<file path="src/rtl/handshake_arbiter.sv">
// -----------------------------------------------------------------------------
// handshake_arbiter
//
// Purpose:
//   Shares one valid/ready output channel among N valid/ready requesters with
//   round-robin fairness. A grant can be held for a burst. The burst ends on
//   the requester's i_last or after MAX_BURST beats, whichever comes first.
//   The output has one registered stage. It advances when ~o_valid | i_ready,
//   so the arbiter sustains one beat per cycle.
//
// Parameters:
//   N         number of requesters (>= 2)
//   WIDTH     data width per beat
//   MAX_BURST maximum beats per grant (>= 1); 1 gives per-beat round robin
//
// Ports:
//   clock    in   rising-edge clock
//   reset_n  in   asynchronous reset, active-low
//   i_value  in   requester data, slice k = [k*WIDTH +: WIDTH]
//   i_valid  in   per-requester valid
//   i_last   in   per-requester end-of-burst marker, sampled with its beat
//   o_ready  out  per-requester ready (combinational)
//   o_value  out  arbitrated data (registered)
//   o_last   out  last flag of the forwarded beat (forced on MAX_BURST release)
//   o_valid  out  output valid (registered)
//   o_id     out  source index of the forwarded beat (only with
//                 HANDSHAKE_ARBITER_ID_EN defined)
//   i_ready  in   sink ready
//
// Configuration macro:
//   HANDSHAKE_ARBITER_ID_EN - adds the o_id port and its register.
// -----------------------------------------------------------------------------
module handshake_arbiter #(
    parameter int N         = 4,
    parameter int WIDTH     = 8,
    parameter int MAX_BURST = 4
) (
    input  logic               clock,
    input  logic               reset_n,
    input  logic [N*WIDTH-1:0] i_value,
    input  logic [N-1:0]       i_valid,
    input  logic [N-1:0]       i_last,
    output logic [N-1:0]       o_ready,
    output logic [WIDTH-1:0]   o_value,
    output logic               o_last,
    output logic               o_valid,
`ifdef HANDSHAKE_ARBITER_ID_EN
    output logic [$clog2(N)-1:0] o_id,
`endif
    input  logic               i_ready
);

    localparam int PW = $clog2(N);
    localparam int CW = $clog2(MAX_BURST + 1);
    localparam logic [CW-1:0] CNT_LAST = CW'(MAX_BURST - 1);

    localparam logic [0:0] ST_IDLE   = 1'b0;
    localparam logic [0:0] ST_LOCKED = 1'b1;

    logic [0:0]       state_q, state_d;
    logic [PW-1:0]    prio_q, prio_d;
    logic [PW-1:0]    grant_q, grant_d;
    logic [CW-1:0]    cnt_q, cnt_d;
    logic [WIDTH-1:0] value_q, value_d;
    logic             last_q, last_d;
    logic             valid_q, valid_d;

    logic             m_ready;
    logic             locked;
    logic [PW-1:0]    winner;
    logic             any_valid;
    logic [PW-1:0]    sel;
    logic             offer;
    logic             xfer;
    logic             release_beat;
    logic [WIDTH-1:0] value_arr [N];

    // Per-requester data slices as an array so the selected beat is a plain mux.
    generate
        for (genvar gi = 0; gi < N; gi++) begin : g_slice
            assign value_arr[gi] = i_value[gi*WIDTH +: WIDTH];
        end
    endgenerate

    // Round-robin scan starting at prio_q. The loop walks the scan order
    // backwards, so the requester that comes first in scan order is assigned
    // last and wins.
    always_comb begin
        int idx;
        winner    = '0;
        any_valid = 1'b0;
        idx       = 0;
        for (int off = N - 1; off >= 0; off--) begin
            idx = int'(prio_q) + off;
            if (idx >= N) begin
                idx = idx - N;
            end
            if (i_valid[idx]) begin
                winner    = PW'(idx);
                any_valid = 1'b1;
            end
        end
    end

    assign m_ready = ~valid_q | i_ready;
    assign locked  = (state_q == ST_LOCKED);

    // While locked, the granted requester keeps the channel even when its
    // valid is low. The other requesters stay blocked.
    assign sel          = locked ? grant_q : winner;
    assign offer        = m_ready & (locked | any_valid);
    assign xfer         = offer & i_valid[sel];
    assign release_beat = i_last[sel] | (cnt_q == CNT_LAST);

    generate
        for (genvar gi = 0; gi < N; gi++) begin : g_ready
            assign o_ready[gi] = offer & (sel == PW'(gi));
        end
    endgenerate

    always_comb begin
        state_d = state_q;
        prio_d  = prio_q;
        grant_d = grant_q;
        cnt_d   = cnt_q;
        value_d = value_q;
        last_d  = last_q;
        valid_d = valid_q;
        if (xfer) begin
            value_d = value_arr[sel];
            valid_d = 1'b1;
            last_d  = release_beat;
            if (release_beat) begin
                state_d = ST_IDLE;
                cnt_d   = '0;
                prio_d  = (sel == PW'(N - 1)) ? '0 : sel + 1'b1;
            end else begin
                state_d = ST_LOCKED;
                grant_d = sel;
                cnt_d   = cnt_q + 1'b1;
            end
        end else if (m_ready) begin
            // The sink took the current beat (or none was held) and nothing new
            // arrived, so a bubble is emitted.
            valid_d = 1'b0;
        end
    end

    always_ff @(posedge clock or negedge reset_n) begin
        if (!reset_n) begin
            state_q <= ST_IDLE;
            prio_q  <= '0;
            grant_q <= '0;
            cnt_q   <= '0;
            value_q <= '0;
            last_q  <= 1'b0;
            valid_q <= 1'b0;
        end else begin
            state_q <= state_d;
            prio_q  <= prio_d;
            grant_q <= grant_d;
            cnt_q   <= cnt_d;
            value_q <= value_d;
            last_q  <= last_d;
            valid_q <= valid_d;
        end
    end

    assign o_value = value_q;
    assign o_last  = last_q;
    assign o_valid = valid_q;

`ifdef HANDSHAKE_ARBITER_ID_EN
    logic [PW-1:0] id_q;

    // The source index is captured together with the beat it describes.
    always_ff @(posedge clock or negedge reset_n) begin
        if (!reset_n) begin
            id_q <= '0;
        end else if (xfer) begin
            id_q <= sel;
        end
    end

    assign o_id = id_q;
`endif

endmodule

</file>
<file path="config.mk">
export PLATFORM = ihp-sg13g2
export DESIGN_NAME = handshake_arbiter
export DESIGN_NICKNAME = d
export VERILOG_FILES = /design/src/rtl/handshake_arbiter.sv
export SDC_FILE = /design/constraint.sdc
export NUM_CORES = 1
export LEC_CHECK = 0
export CAP_MARGIN = 40
export CELL_PAD_IN_SITES_DETAIL_PLACEMENT = 2
export CELL_PAD_IN_SITES_GLOBAL_PLACEMENT = 2
export CORE_UTILIZATION = 39
export DETAILED_ROUTE_END_ITERATION = 8
export DONT_BUFFER_PORTS = 1
export GPL_TIMING_DRIVEN = 0
export PLACE_DENSITY = 0.81
export SYNTH_ARGS = -nofsm -noshare
export SYNTH_HDL_FRONTEND = slang
export SYNTH_SLANG_ARGS = --single-unit
</file>
<file path="constraint.sdc">
create_clock -name clock -period 1.7 [get_ports clock]
set_input_delay 0.255 -clock clock [delete_from_list [all_inputs] [get_ports clock]]
set_output_delay 0.255 -clock clock [all_outputs]
set_load 0.05 [all_outputs]
</file>
==> summary by stage <==
Die
The effective utilization at floorplan is between 30 and 40%. The standard cell core area is between 0.005 and 0.006 mm2. The number of tap instances is 0. The total I/O pin count is 57.

The die width is around 110 um. In this run the vertical extent of the chip is around 110 um. The die outline area is roughly 0.012 mm2. The site row count is 19.

Yosys
The count of yosys warnings during synthesis is 1. The combinational family with the most area after synthesis is multiplexers. The xor/xnor cell area share of the yosys netlist is less than 1%. In the synthesized netlist the dominant register cell turns out to be sg13g2_dfrbpq_1. The synthesized area per cell is between 15 and 20 um2. The part of the Yosys area used for sequential elements is about 42%. Summing every instance area after synthesis gives between 0.002 and 0.0025 mm2. The synthesized netlist devotes 7.79% of its cell area to compound gates. The count of distinct cell types in the synthesized netlist is 28.

The simple-gate portion of the synthesized area is around 15%. The synthesized design contains 18 register bits. Counting every net in the synthesized netlist gives about 150.

The multiplexer share of the synthesized area is around 28%. In the synthesized netlist, the number of instances is around 110.

Clock network
For the worst-skew pair, the clock arrives at the later sink with an insertion delay of 0.19 ns. The number of buffers added to fix hold violations after cts is 0. The number of CTS-inserted buffers is 5. The clock drives 18 sinks. The H-tree generated during clock tree synthesis spans 2 levels. The clock-pin transition on the worst setup and hold timing paths is approximately 0.040 ns. TritonCTS built the clock tree. The cell sitting at the root of the clock tree is a sg13g2_buf_4.

The buffer levels on the longest clock path is 2.

Timing
Headroom to the max-slew limit came out at 84.0%. Static timing analysis puts the maximum clock frequency at roughly 0.6 GHz. The number of max-fanout violations in the final report is 0.

For the final database, setup skew stands at 0.00371 ns. The final clock period utilization by the worst path is a little over nine tenths. The actual slew at the worst max-slew pin is about 0.40 ns.

The clock period could shrink to 1.63 ns. Setup violations remaining at the end of the flow were counted as 0. The setup slack of the critical path after layout is roughly 0.075 ns. The number of max-slew violations in the final report is 0. The hold violation total from the final report is 0.

Setup path
The delay of the slowest cell on the worst path is approximately 0.33 ns. The largest fanout on the critical path is 8. The critical path launch point type is a flop. The data arrival time of the worst path is roughly 1.4 ns.

Data on the critical path is required at its endpoint by about 1.4 ns. The largest individual stage delay along the critical path comes from the cell sg13g2_nor3_2. The most repeated library cell on the critical path is sg13g2_nor2_2.

The critical path buffer and inverter count is 3. The type of the worst setup path is reg2out. The category of cells accounting for the largest share of critical-path delay is simple AND/OR/NAND/NOR gates. STA classifies the critical path endpoint as an output port. Traced cell by cell, the critical path runs through mux2_1 -> nor2_2 -> nor4_2 -> nor2_2 -> buf_8 -> buf_16 -> inv_2 -> nor3_2.

GRT
The aggregate global routing overflow is 0. The global-route wire length before repair is 7680 um. Global routing used ~6.2% of the available tracks. Entering global routing, the biggest net connects 19 pins.

The number of global-route vias before repair is 1003. The number of antenna violations at the first check in global routing is 0.

Detailed routing
Wires add up to about 5300 um. The routed length on Metal3 is ~2100 um. The Metal2 routed wirelength after detailed routing is between 2000 and 3000 um. After detailed routing, the average wire length per cell comes to 41.2 um. The first detailed-routing pass ran for 4 iterations.

The DRC marker count from the first detailed-route iteration is 60. For this run, design rule violations remaining after detail routing come to 0. The total number of vias is roughly 930. In the detailed route, the total length drawn on Metal4 is between 150 and 200 um. The detail-routed via count per cell is 7.24.

The count of antenna-violating nets left after detailed routing is 0.

Place
At the end of routability-driven placement, the weighted congestion stood at 0.613. The HPWL after detailed placement is about 4000 um. Before CTS, the worst setup slack after placement is -0.308 ns. The number of input and output port buffers inserted is 0. The number of placed instances, taps included, is between 100 and 150.

Worst hold path
The type of the most critical hold path is in2async.

Job
The tool flagged a number of max-cap violations equal to 0.

Cells and area
The finished layout holds ~130 standard cells, fillers aside. The final net count is 172. Relative to the synthesized area, the layout overhead comes to 16.4%.

The antenna diode instance count is 0. The proportion of layout cells with a drive suffix above 1 is 24.8%. The final cell utilization of the core is approximately 47%.

Outcome
The flow ran to the end, and the final reports show no timing, DRC or antenna violations.
layout by cell type (no fill, tap or decap), drive strengths merged:
master  count
a21oi       5
and3        1
and2        1
nor2b       3
nand2b      5
a21o        4
nand3       2
or3         1
nor4        3
or2         1
inv        11
o21ai       4
a221oi      2
or4         1
dfrbpq     18
nor2        7
buf        27
nor3        5
mux4        9
mux2       14
xnor2       1
nand2       4
layer usage:
| layer | vias to the layer above | part of all wire (%) | GRT usage, % |
|---|---|---|---|
| Metal4 | 0 | 3.6 | 0 |
| Metal3 | 24 | 40 | 8.66 |
| Metal5 | - | 0 | 0 |
| Metal2 | 450 | 56 | 17.2 |
| Metal1 | 460 | - | - |
kinds of logic (layout without fill, tap and decap cells):
| kind of cell | count (synthesis) | after routing |
|---|---|---|
| compound gates | 15 | 15 |
| xor+xnor | 1 | 1 |
| buf+inv | 14 | 38 |
| flops | 18 | 18 |
| mux | 23 | 23 |
| simple gates | 34 | 34 |
state kept, by name, summed over array words and instances (netlist names):
signal	flops
cnt_q	3
grant_q	2
locked	1
o_last	1
o_valid	1
o_value	8
prio_q	2
final cells by class:
| cell class | count | area (um2) |
|---|---|---|
| flip-flops and latches | 18 | 887 |
| clock buffers | 5 | 72.6 |
| fillers | 327 | 2800 |
| repair buffers | 18 | 189 |
| clock inverters | 2 | 10.9 |
| plain buffers | 4 | 70.8 |
| multi-input cells | 73 | 1160 |
| inverters | 9 | 50.8 |
worst reg2reg max path, delay by kind of cell, from the launching register on:
family | cells | stage delay [ns]
buf+inv | 2 | 0.17
flops | 1 | 0.20
mux | 2 | 0.49
compound gates | 2 | 0.38
simple gates | 2 | 0.26
path summary, 6_finish.rpt:
check                      slack (ns)  depth (start not counted)          to       from
max in group asynchronous        1.51                          0  grant_q[1]    reset_n
min in group clock               0.22                          2     o_valid    i_ready
max reg2reg                      0.09                          8   prio_q[0]  prio_q[1]
max                              0.07                          8  o_ready[2]  prio_q[1]
min reg2reg                      0.28                          2    cnt_q[2]   cnt_q[2]
min                              0.16                          0  o_value[0]    reset_n
metrics by stage:
step / TNS, ns / instance area, um2 / hold slack, ns
after floorplan: 0 / 2100 / 0.246
after global placement: -0.227 / 2100 / 0.256
after detailed placement: -2.67 / 2120 / 0.268
after CTS: 0 / 2330 / 0.162
after global routing: -0.151 / 2440 / 0.148
final: 0 / 2440 / 0.160
Yosys cell counts, types with 3 or more instances:
| master | instances | area (um2) |
|---|---|---|
| sg13g2_a21o_1 | 3 | 38.1 |
| sg13g2_a21oi_1 | 5 | 45.4 |
| sg13g2_dfrbpq_1 | 18 | 882 |
| sg13g2_inv_1 | 9 | 49.0 |
| sg13g2_mux2_1 | 14 | 254 |
| sg13g2_mux4_1 | 9 | 343 |
| sg13g2_nand2_1 | 4 | 29.0 |
| sg13g2_nand2b_1 | 5 | 45.4 |
| sg13g2_nor2_1 | 7 | 50.8 |
| sg13g2_nor3_1 | 4 | 36.3 |
| sg13g2_nor4_1 | 3 | 32.7 |
| sg13g2_o21ai_1 | 4 | 36.3 |
what timing repair did:
item	4_1_cts	5_1_grt
pin swaps	3	8
endpoints found under the setup margin	19	17
setup buffers	5	10
hold endpoints to repair	0	0
resized for setup	18	8
Power is left out: the tool's default activity adds up to more than one toggle a clock period on the data nets, which glitch-free logic cannot reach.
